### config.mk
export PLATFORM = asap7
export DESIGN_NAME = melody_sequencer
export DESIGN_NICKNAME = d
export VERILOG_FILES = /design/src/rtl/music_pkg.sv /design/src/rtl/tick_div.sv /design/src/rtl/melody_sequencer.sv
export SDC_FILE = /design/constraint.sdc
export NUM_CORES = 1
export LEC_CHECK = 0
export BUFFER_PORTS_ARGS = -buffer_cell BUFx4_ASAP7_75t_R
export CELL_PAD_IN_SITES_DETAIL_PLACEMENT = 0
export CELL_PAD_IN_SITES_GLOBAL_PLACEMENT = 1
export CORE_ASPECT_RATIO = 0.75
export CORE_UTILIZATION = 44
export CORNER = BC
export CTS_BUF_LIST = BUFx8_ASAP7_75t_R
export DETAILED_ROUTE_END_ITERATION = 12
export GPL_TIMING_DRIVEN = 0
export PLACE_DENSITY = 0.82
export SETUP_SLACK_MARGIN = 2.0
export SYNTH_ARGS = -nofsm -noshare
export SYNTH_HDL_FRONTEND = slang
export SYNTH_HIERARCHICAL = 1
export SYNTH_MINIMUM_KEEP_SIZE = 0
export SYNTH_SLANG_ARGS = --single-unit
### constraint.sdc
# times in ps, capacitances in fF
create_clock -name clock -period 950 [get_ports clock]
set_input_delay 190 -clock clock [delete_from_list [all_inputs] [get_ports clock]]
set_output_delay 190 -clock clock [all_outputs]
set_load 5 [all_outputs]
### src/rtl/music_pkg.sv
// Shared constants for the melody player: note codes, tone half-periods, FSM states.
// Latency: n/a (constants only).
// Backpressure: n/a.
package music_pkg;

  localparam logic [3:0] NOTE_REST = 4'd0;
  localparam logic [3:0] NOTE_END  = 4'd15;

  // Half-period in 100 MHz clock cycles, round(100e6 / (2*f)), equal temperament, A4 = 440 Hz.
  // Index is the note code: 1 = C4 ... 14 = C#5. Rest and END carry no tone.
  localparam logic [17:0] HALF_PERIOD [16] = '{
    18'd0,       // rest
    18'd191113,  // C4
    18'd180386,  // C#4
    18'd170262,  // D4
    18'd160706,  // D#4
    18'd151686,  // E4
    18'd143173,  // F4
    18'd135137,  // F#4
    18'd127553,  // G4
    18'd120394,  // G#4
    18'd113636,  // A4
    18'd107258,  // A#4
    18'd101238,  // B4
    18'd95556,   // C5
    18'd90193,   // C#5
    18'd0        // END marker
  };

  typedef enum logic [1:0] {
    ST_IDLE  = 2'd0,
    ST_FETCH = 2'd1,
    ST_LOAD  = 2'd2,
    ST_PLAY  = 2'd3
  } state_t;

endpackage

### src/rtl/tick_div.sv
// Duration tick generator: counts 0..TICK_DIV-1 and flags the last count as a tick.
// Latency: tick is combinational from the counter; restart takes effect on the next edge.
// Backpressure: none, free-running unless restarted.
module tick_div #(
  parameter int unsigned TICK_DIV = 1_562_500
) (
  input  logic clock,
  input  logic rst_n,
  input  logic restart,
  output logic tick
);

  localparam int CNT_W = (TICK_DIV > 1) ? $clog2(TICK_DIV) : 1;
  localparam logic [CNT_W-1:0] CNT_LAST = CNT_W'(TICK_DIV - 1);

  logic [CNT_W-1:0] cnt_q;
  logic [CNT_W-1:0] cnt_d;

  assign tick = (cnt_q == CNT_LAST);

  // Wrap at the last count; restart realigns the divider to a note boundary.
  always_comb begin
    cnt_d = cnt_q + CNT_W'(1);
    if (restart || tick) begin
      cnt_d = '0;
    end
  end

  // Counter register.
  always_ff @(posedge clock or negedge rst_n) begin
    if (!rst_n) begin
      cnt_q <= '0;
    end else begin
      cnt_q <= cnt_d;
    end
  end

endmodule

### src/rtl/melody_sequencer.sv
// Steps through a registered note ROM and drives tone half-period/enable; optional ARTIC_GAP_EN mutes the last tick of multi-tick notes.
// Latency: outputs valid 2 edges after start is sampled; notes are back-to-back with no dead cycles.
// Backpressure: none; stop aborts to IDLE on the next edge, start is ignored while busy.
module melody_sequencer
  import music_pkg::*;
#(
  parameter int unsigned TICK_DIV = 1_562_500,
  parameter int unsigned ADDR_W   = 4
) (
  input  logic              clock,
  input  logic              rst_n,
  input  logic              start,
  input  logic              stop,
  input  logic              loop_en,
  output logic [ADDR_W-1:0] rom_addr,
  input  logic [7:0]        rom_data,
  output logic              busy,
  output logic              tone_en,
  output logic [3:0]        note_code,
  output logic [17:0]       half_period,
  output logic              done
);

  state_t            state_q, state_d;
  logic [ADDR_W-1:0] rom_addr_q, rom_addr_d;
  logic [3:0]        note_code_q, note_code_d;
  logic [17:0]       half_period_q, half_period_d;
  logic              tone_en_q, tone_en_d;
  logic [3:0]        dur_q, dur_d;
  logic [3:0]        tcnt_q, tcnt_d;
  logic              done_q, done_d;

  logic       tick;
  logic       restart;
  logic       gap;
  logic [3:0] rom_code;
  logic [3:0] rom_dur;
  logic       capture;
  logic       is_end;
  logic       end_loop;
  logic       abort;

  tick_div #(.TICK_DIV(TICK_DIV)) u_tick_div (
    .clock   (clock),
    .rst_n   (rst_n),
    .restart (restart),
    .tick    (tick)
  );

  assign rom_code = rom_data[7:4];
  assign rom_dur  = rom_data[3:0];
  // rom_data always belongs to rom_addr_q here: LOAD follows a fetch of rom_addr_q,
  // and PLAY has already prefetched the incremented address.
  assign capture  = (state_q == ST_LOAD) ||
                    ((state_q == ST_PLAY) && tick && (tcnt_q == dur_q));
  assign is_end   = (rom_code == NOTE_END);
  // Looping on an END stored at address 0 would spin forever with no sound.
  assign end_loop = loop_en && (rom_addr_q != '0);
  assign abort    = stop && (state_q != ST_IDLE);

`ifdef ARTIC_GAP_EN
  assign gap = (state_q == ST_PLAY) && (dur_q != '0) && (tcnt_q == dur_q);
`else
  assign gap = 1'b0;
`endif

  assign rom_addr    = rom_addr_q;
  assign busy        = (state_q != ST_IDLE);
  assign tone_en     = tone_en_q & ~gap;
  assign note_code   = note_code_q;
  assign half_period = half_period_q;
  assign done        = done_q;

  // State and datapath registers.
  always_ff @(posedge clock or negedge rst_n) begin
    if (!rst_n) begin
      state_q       <= ST_IDLE;
      rom_addr_q    <= '0;
      note_code_q   <= '0;
      half_period_q <= '0;
      tone_en_q     <= 1'b0;
      dur_q         <= '0;
      tcnt_q        <= '0;
      done_q        <= 1'b0;
    end else begin
      state_q       <= state_d;
      rom_addr_q    <= rom_addr_d;
      note_code_q   <= note_code_d;
      half_period_q <= half_period_d;
      tone_en_q     <= tone_en_d;
      dur_q         <= dur_d;
      tcnt_q        <= tcnt_d;
      done_q        <= done_d;
    end
  end

  // Next-state: start in IDLE, fixed fetch wait, then capture-driven transitions; stop overrides.
  always_comb begin
    state_d = state_q;
    case (state_q)
      ST_IDLE:  if (start && !stop) state_d = ST_FETCH;
      ST_FETCH: state_d = ST_LOAD;
      ST_LOAD, ST_PLAY: begin
        if (capture) begin
          if (is_end) state_d = end_loop ? ST_FETCH : ST_IDLE;
          else        state_d = ST_PLAY;
        end
      end
      default:  state_d = ST_IDLE;
    endcase
    if (abort) state_d = ST_IDLE;
  end

  // Outputs/datapath: load a note on capture, count ticks while playing, clear on abort or end.
  always_comb begin
    rom_addr_d    = rom_addr_q;
    note_code_d   = note_code_q;
    half_period_d = half_period_q;
    tone_en_d     = tone_en_q;
    dur_d         = dur_q;
    tcnt_d        = tcnt_q;
    done_d        = 1'b0;
    restart       = (state_q == ST_IDLE);
    if (abort) begin
      note_code_d   = '0;
      half_period_d = '0;
      tone_en_d     = 1'b0;
      tcnt_d        = '0;
    end else if ((state_q == ST_IDLE) && start && !stop) begin
      rom_addr_d = '0;
    end else if (capture) begin
      if (is_end) begin
        if (end_loop) begin
          // Previous note keeps sounding through the refetch.
          rom_addr_d = '0;
        end else begin
          done_d        = 1'b1;
          note_code_d   = '0;
          half_period_d = '0;
          tone_en_d     = 1'b0;
          tcnt_d        = '0;
        end
      end else begin
        note_code_d   = rom_code;
        half_period_d = HALF_PERIOD[rom_code];
        tone_en_d     = (rom_code != NOTE_REST);
        dur_d         = rom_dur;
        tcnt_d        = '0;
        restart       = 1'b1;
        rom_addr_d    = rom_addr_q + ADDR_W'(1);
      end
    end else if ((state_q == ST_PLAY) && tick) begin
      tcnt_d = tcnt_q + 4'd1;
    end
  end

endmodule

Word-level counts from Yosys, hierarchy flattened
Memories as Yosys holds them, arrays and structs flattened.
Index checks and enable logic that the tools add are counted.
Storage, ports and cells
  input port bits: 13
  output and inout port bits: 29
  memory bits (read-only): 288
  flip-flop bits (word level): 59
  memories: 1
  logic and storage cells: 95
Memories
  (no name shown): words 16, bits a word 18, read ports 1, clocked after memory_dff 0, wr ports 0, RTL line melody_sequencer.sv:145  | half_period_d = HALF_PERIOD[rom_code];
Operators by class
  magnitude comparators: 1
  eq/ne operators: 12
  multiplexer cells: 42
  bitwise gates (word level): 4
  $add $sub $neg: 3
  reductions and logical operators: 23
Operator list (count)
  $mux W18: 7
  $mux W4: 14
  $add A21 B1 Y21 const B: 1
  $eq A21 B21 Y1 const B: 1
  $mux W21: 1
  $mux W1: 15
  $reduce_and A3 Y1: 3
  $add A4 B1 Y4 const B: 2
  $mux W2: 4
  $reduce_bool A4 Y1: 2
  $logic_and A1 B1 Y1: 7
  $ne A3 B3 Y1 const B: 2
  $pmux W2 S3: 1
  $reduce_bool A2 Y1: 3
  $ge A5 B5 Y1 const B: 1
  $not A4 Y5: 1
  $eq A2 B2 Y1 const B: 2
  $eq A4 B4 Y1: 1
  $eq A4 B4 Y1 const B: 1
  $ne A4 B3 Y1 const B: 1
  $reduce_and A4 Y1: 1
  $ne A3 B1 Y1 const B: 1
  $ne A3 B2 Y1 const B: 1
  $not A1 Y1: 3
  8 further kinds: 9

Logic depth before layout (Yosys ltp)
Gate-level depths: netlist (run 1).
  word-level depth: 9
  gate-level depth with buffers: 13
  mapped depth without buffers: 12

Modules after synthesis
The synthesis (run 1) kept the hierarchy.
By module, submodules not included
  melody_sequencer: cells each 264, area each 35.036 sq um, instances 1, seq. area each 14.026 sq um
  tick_div: cells each 106, area each 16.694 sq um, instances 1, seq. area each 7.961 sq um

Worst setup path after synthesis (run 1)
No wires, ideal clock.
  kind: input to register
  start: in rom_data[4]
  end: reg u_tick_div.cnt_q[19]
  setup slack: 560.9 ps
  path buffers: 3
  library setup time: 14.8 ps
  required time: 935.2 ps
  arrival: 374.3 ps
  stages on the path: 10
  path through: BUFx3 -> AND4x1 -> BUFx2 -> AOI21x1 -> AND2x2 -> AO21x1 -> INVx1 -> OA31x2 -> BUFx2 -> AND3x2
On the way
  word-level cells in the longest chain between the ends: 7
Ends and longest elaborated chain
  start: declaration: RTL line melody_sequencer.sv:16  | input logic [7:0] rom_data,
  $eq A4 B4 Y1: RTL line melody_sequencer.sv:56  | assign is_end = (rom_code == NOTE_END);
  $mux W1: RTL line melody_sequencer.sv:132  | if (is_end) begin
  $mux W1: RTL line melody_sequencer.sv:131  | end else if (capture) begin
  $mux W1: RTL line melody_sequencer.sv:129  | end else if ((state_q == ST_IDLE) && start && !stop) begin
  $mux W1: RTL line melody_sequencer.sv:124  | if (abort) begin
  net restart: RTL line melody_sequencer.sv:34  | logic restart;
  $logic_or A1 B1 Y1: RTL line tick_div.sv:24  | if (restart || tick) begin
  $mux W21: RTL line tick_div.sv:24
  net u_tick_div.cnt_d[19]: RTL line tick_div.sv:17  | logic [CNT_W-1:0] cnt_d;
  end signal: assignment: RTL line tick_div.sv:34  | cnt_q <= cnt_d;
  end: declaration: RTL line tick_div.sv:16  | logic [CNT_W-1:0] cnt_q;
The timed path passes the listed nets, and every way through them passes these cells.
A chain may end at the register's enable or synchronous reset.

Final worst setup path (run 1)
Ends and elaborated chain as after synthesis.

==> results.yml, run 1 <==
status:
  status: "finished, final reports clean"
worst_setup_path:
  cp_num_cells: 10
  cpMaxStageDelayCell: "AND2x2"
  start_kind: "primary input"
  rr_worst_depth: 13
  cp.required_ps: 975
  cpMostUsedCell: "BUFx2"
  worstPathMaxFanout: 10
  critPathCaptureType: "flop"
  path_buf_inv: 4
  crit_type: "primary input to flop"
  critPathTopFamily: "simple AND/OR/NAND/NOR gates"
  path_cells: "BUFx3 > AND4x1 > BUFx2 > AOI21x1 > AND2x2 > AO21x1 > INVx1 > OA31x2 > BUFx2 > AND3x2"
  rr_startpoint: "u_tick_div/cnt_q[15]"
  reg2reg_slack_ps: 606
  r2r-end: "u_tick_div/cnt_q[18]"
  max_stage_delay_ps: 28
  crit_arrival_ps: 398
sta:
  finalSetupTns_ps: 0
  hold_viol: 0
  setup_violations: 0
  slew_headroom_pct: 64.87
  rsz0062_at_grt: "no"
  drv_slew: 0
  clock_skew_ps: 2.361
  hold_slack_ps: 38.89
  tightest_slew_ps: 112.4
  max_freq_mhz: 2684
  finalCriticalPeriod_ps: 372.5
  setup_ws_ps: 577.5
  finalCritPeriodShare_pct: 39.21
synthesis:
  yosysSeqAreaShare_pct: 42.50
  syn_area_per_cell_um2: 0.1398
  synth_cell_types: 35
  synth.cell_area_um2: 51.73
  syn_inst: 370
  synth_seq_cells: 58
  yosys_warnings: 33
cts:
  cts_resized: 0
  cts.sink_count: 58
  max-clock-path-buffers: 2
  cts_tree: "done"
  cts_setup_buffers: 0
  clockRootBuffer: "BUFx8"
  cts_hold_buf: 0
  cts_buffers: 9
  h-tree-depth: 3
  clock_latency_ps: 40
  clk_pin_slew_ps: 11
routing:
  post_drt_via_cell_ratio: 6.976
  routed_wl_um: 1040
  drc: 0
  first_iter_violations: 86
  wl_per_cell_um: 1.901
  ant_nets: 0
  first_pass_iters: 3
  vias: 3816
pwr:
  powerDensity_nw_per_um2: 5040
  p_leak_nw: 31.48
  ir_drop_v: 0.001195
global_route:
  grtUsageTotal_pct: 8.087
  grt_max_degree: 59
  grt_pass1_vias: 3583
  overflow: 0
  grt_pass1_wl_um: 1702
worst_hold_path:
  holdPathStages: 1
  hold_path.startpoint: "half_period[17]"
  whs_endpoint: "half_period[17]"
  hp-class: "flop to flop"
placed_design:
  hpwl_um: 748.2
  numPortBuffers: 39
  dp_slack_ps: 540.1
  gp_congestion: 0.5274
  placed_area_um2: 60.14
floorplanning:
  top_level_ports: 42
  dieWidth_um: 14.52
  rows: 34
  initial_utilization_pct: 45.17
  die_area_um2: 165.4
  die_y_um: 11.39
  fp.coreArea_um2: 114.5
final_layout:
  fin_area_um2: 62.14
  fillCellCount: 612
  diodes: 0
  final_cell_mix: "58 x DFFASRHQNx1, 58 x TIEHIx1, 56 x INVx1"
  final_nets: 489
  area_growth_pct: 20.12
  drive_gt1_share_pct: 31.52
run:
  cap_viol_max_count: 0
per-stage QoR:
step	instances	utilization [%]	total power, W
finish	547	54.27	0.0003132
global route	547	54.27	0.0003233
CTS	547	54.27	0.0003146
detailed placement	533	52.52	0.0002306
global placement	533	52.52	0.0002296
floorplan	426	-	0.0001952
cells by family after synthesis:
group	Yosys count	share of synthesized area (%)
AO/OA/AOI/OAI	99	21.96
XOR/XNOR	16	4.961
buffers and inverters	79	9.216
flip-flops	58	42.50
other	2	0.1691
AND/OR/NAND/NOR	116	21.20
cells in the mapped netlist, drive strengths merged:
cell / number / share of area (%)
DFFASRHQN: 58 / 43
INV: 55 / 4.7
OR3: 25 / 4.2
BUF: 24 / 4.6
OAI21: 21 / 4.7
OA21: 19 / 3.7
AO21: 17 / 2.9
OR4: 17 / 3.4
AND3: 15 / 2.6
NAND2: 15 / 2.8
AND2: 14 / 2.4
OA211: 12 / 2.7
XOR2: 10 / 3.1
AND4: 9 / 1.8
NOR2: 9 / 1.6
AO32: 7 / 1.6
AOI21: 7 / 1.6
OR2: 7 / 1.2
OAI22: 6 / 1.7
XNOR2: 6 / 1.9
AO221: 4 / 1.1
AO22: 2 / 0.51
AOI22: 2 / 0.56
OA31: 2 / 0.85
OR5: 2 / 0.45
TIEHI: 2 / 0.17
AND5: 1 / 0.23
NAND3: 1 / 0.31
NOR3: 1 / 0.31
how the worst max path moves through the flow:
stage	from	endpoint	slack, ps
floorplan	rom_data[4]	u_tick_div/cnt_q[19]	561
global placement	rom_data[4]	u_tick_div/cnt_q[19]	541
detailed placement	rom_data[6]	u_tick_div/cnt_q[19]	540
CTS	rom_data[4]	u_tick_div/cnt_q[19]	581
global route	rom_data[4]	u_tick_div/cnt_q[19]	573
finish	rom_data[4]	u_tick_div/cnt_q[19]	577
per-layer routing:
layer / track usage (%) / wire length, µm
M7: 0 / 0
M6: 0 / 0
M4: 2.421 / 71
M2: 19.29 / 443
M5: 2.607 / 31
M3: 15.35 / 494
power by group:
group,internal [W],total (W),switching [W]
clock network,0.0000488,0.0000842,0.0000354
registers,0.0000890,0.000103,0.0000140
logic,0.0000590,0.000126,0.0000669
total,0.000197,0.000313,0.000116
layout make-up:
type	count	area, µm²	area share (%)
Inverter	55	2.406	3.871
Timing Repair Buffer	39	3.980	6.405
Sequential cell	58	21.99	35.38
Buffer	24	2.362	3.801
Multi-Input combinational cell	231	24.89	40.05
Tap cell	68	1.983	3.191
Clock buffer	10	1.750	2.816
Clock inverter	4	0.2479	0.3989
Tie cell	58	2.537	4.083
sequential cells by signal, summed over array words and instances (netlist names):
name              count
tone_en_q             1
state_q               2
tcnt_q                4
rom_addr              4
done                  1
dur_q                 4
u_tick_div/cnt_q     21
note_code             3
half_period          18
worst register-to-register path: stages (launching register included):
cell and delay [ps]:
DFFASRHQNx1 54, OR4x1 36, INVx1 11, AND4x1 21, AND4x1 23, INVx1 6
OR3x1 34, OAI21x1 26, AND2x2 29, AO21x1 16, INVx1 6, OA31x2 20
BUFx2 23, OA211x2 33
Power figures use the tool's default switching activity.
==> inputs of run 2 (changes only) <==
Settings changed: PLACE_DENSITY 0.82 to 0.85.
Clock period 950 ps to 329 ps, I/O delays scaled along.
==> run 2 against run 1 <==
Compared with the run above: routed wire length shrank 1.3%; via count grew 0.42%; non-clock buffer count grew 6; global-route usage shrank 0.20 points; worst hold slack lost 0.20 ps; power grew to 2.9 times the previous value; clock skew shrank 0.38 ps; critical path type is now flop to flop; largest power group unchanged.
==> results.yml, run 2 (synthesis results as in run 1) <==
cts:
  clk_pin_slew_ps: 10
  cts_hold_buf: 0
  max-clock-path-buffers: 2
  clock_latency_ps: 40
  cts_buffers: 9
  clockRootBuffer: "BUFx8"
  h-tree-depth: 3
  cts.sink_count: 58
  cts_tree: "done"
global_route:
  grt.m2_usage_pct: 19.07
  grtUsageTotal_pct: 7.889
  grt_pass1_vias: 3488
  busiest_layer: "M2"
  grt_max_degree: 59
  use_m3_pct: 14.50
  grt_pass1_wl_um: 1656
  grtUsagem4_pct: 2.709
  overflow: 0
worst_setup_path:
  r2r-end: "u_tick_div/cnt_q[18]"
  cpMostUsedCell: "INVx1"
  crit_arrival_ps: 349
  rr_startpoint: "u_tick_div/cnt_q[7]"
  cp.required_ps: 363
  critPathTopFamily: "simple AND/OR/NAND/NOR gates"
  path_cells: "OR4x1 > INVx1 > AND4x1 > AND4x1 > INVx1 > OR3x2 > OAI21x1 > AND2x4 > AO21x1 > INVx1 > OA31x2 > BUFx2 > OA211x2"
  critPathCaptureType: "flop"
  reg2reg_slack_ps: 14
  path_buf_inv: 4
  crit_type: "flop to flop"
  worstPathMaxFanout: 10
  rr_worst_depth: 13
  cpMaxStageDelayCell: "DFFASRHQNx1"
  max_stage_delay_ps: 48
  start_kind: "flop"
worst_hold_path:
  whs_endpoint: "tone_en_q"
  hp-class: "flop to flop"
  holdPathStages: 1
  hold_path.startpoint: "tone_en_q"
floorplanning:
  top_level_ports: 42
  rows: 34
  die_area_um2: 165.4
  dieWidth_um: 14.52
  fp.coreArea_um2: 114.5
  die_y_um: 11.39
  initial_utilization_pct: 45.17
final_layout:
  final_util_pct: 54.89
  regMostFlops: "u_tick_div/cnt_q"
  diodes: 0
  final_cell_mix: "58 x DFFASRHQNx1, 58 x TIEHIx1, 55 x INVx1"
  drive_gt1_share_pct: 32.78
  largest_register_ffs: 21
  area_growth_pct: 21.50
  final_nets: 495
routing:
  routed_wl_um: 1026
  routed-wl-m4_um: 101
  wl_per_cell_um: 1.855
  wl_m2_um: 412
  post_drt_via_cell_ratio: 6.929
  ant_nets: 0
  first_pass_iters: 4
  wl_m3_um: 478
  vias: 3832
  first_iter_violations: 128
  drc: 0
pwr:
  powerDensity_nw_per_um2: 14590
  ir_drop_v: 0.003261
  p_leak_nw: 32.60
sta:
  slew_headroom_pct: 63.34
  rsz0062_at_grt: "no"
  drv_slew: 0
  tightest_slew_ps: 117.3
  finalCriticalPeriod_ps: 314.5
  finalCritPeriodShare_pct: 95.60
  setup_violations: 0
  setup_ws_ps: 14.47
  clock_skew_ps: 1.982
  hold_viol: 0
  max_freq_mhz: 3179
placed_design:
  gp_congestion: 0.5305
  hpwl_um: 730.8
  numPortBuffers: 39
  dp_slack_ps: -9.838
status:
  status: "finished, final reports clean"
run:
  cap_viol_max_count: 0
-- run 2: area by class of cell --
type / count / area [µm²]
plain buffers: 24 / 2.362
clock buffers: 11 / 1.925
clock inverters: 3 / 0.1895
fillers: 600 / 51.66
inverters: 55 / 2.406
multi-input cells: 231 / 24.96
flip-flops and latches: 58 / 21.99
well taps: 68 / 1.983
tie cells: 58 / 2.537
repair buffers: 45 / 4.505
-- run 2: worst register-to-register path, stage delays in order, from the launching register on --
cell	delay, ps
DFFASRHQNx1	48
OR4x1	37
INVx1	10
AND4x1	22
AND4x1	23
INVx1	6
OR3x2	32
OAI21x1	16
AND2x4	21
AO21x1	14
INVx1	6
OA31x2	20
BUFx2	23
OA211x2	32
-- run 2: repair_timing --
item,4_1_cts,5_1_grt
cloned,0,0
setup buffers,2,4
pin swaps,1,1
gates resized for setup,0,2
endpoints found under the setup margin,12,11
-- run 2: layer usage --
metal  up-vias  part of all wire [%]
M7           -                     0
M2        2127                    40
M3         225                    47
M5           0                   3.2
M4          36                   9.8
M6           0                     0
M1        1444                     -
-- run 2: how the worst max path moves through the flow --
| stage | startpoint | end | depth (start not counted) |
|---|---|---|---|
| after global placement | u_tick_div/cnt_q[15] | u_tick_div/cnt_q[18] | 13 |
| after CTS | u_tick_div/cnt_q[7] | u_tick_div/cnt_q[18] | 13 |
| after floorplan | u_tick_div/cnt_q[7] | u_tick_div/cnt_q[13] | 13 |
| final | u_tick_div/cnt_q[7] | u_tick_div/cnt_q[18] | 13 |
| after detailed placement | u_tick_div/cnt_q[15] | u_tick_div/cnt_q[18] | 13 |
| after global routing | u_tick_div/cnt_q[16] | u_tick_div/cnt_q[18] | 13 |
-- run 2: power by group --
part,total [W],internal [W],switching [W]
Sequential,0.000297,0.000257,0.0000398
Clock,0.000254,0.000154,0.000101
Combinational,0.000366,0.000171,0.000194
Total,0.000917,0.000582,0.000335
-- run 2: metrics by stage --
| stage | cell area (µm²) | instances | power, W | TNS [ps] | hold WS [ps] |
|---|---|---|---|---|---|
| 2_1_floorplan | 54.18 | 426 | 0.0005635 | 0 | 36.87 |
| 3_3_place_gp | 60.14 | 533 | 0.0006632 | -43.04 | 38.23 |
| 3_5_place_dp | 60.14 | 533 | 0.0006652 | -56.83 | 38.35 |
| 4_1_cts | 62.43 | 549 | 0.0009226 | 0 | 38.67 |
| 5_1_grt | 62.85 | 553 | 0.0009469 | 0 | 39.07 |
| 6_report | 62.85 | 553 | 0.0009171 | 0 | 38.69 |
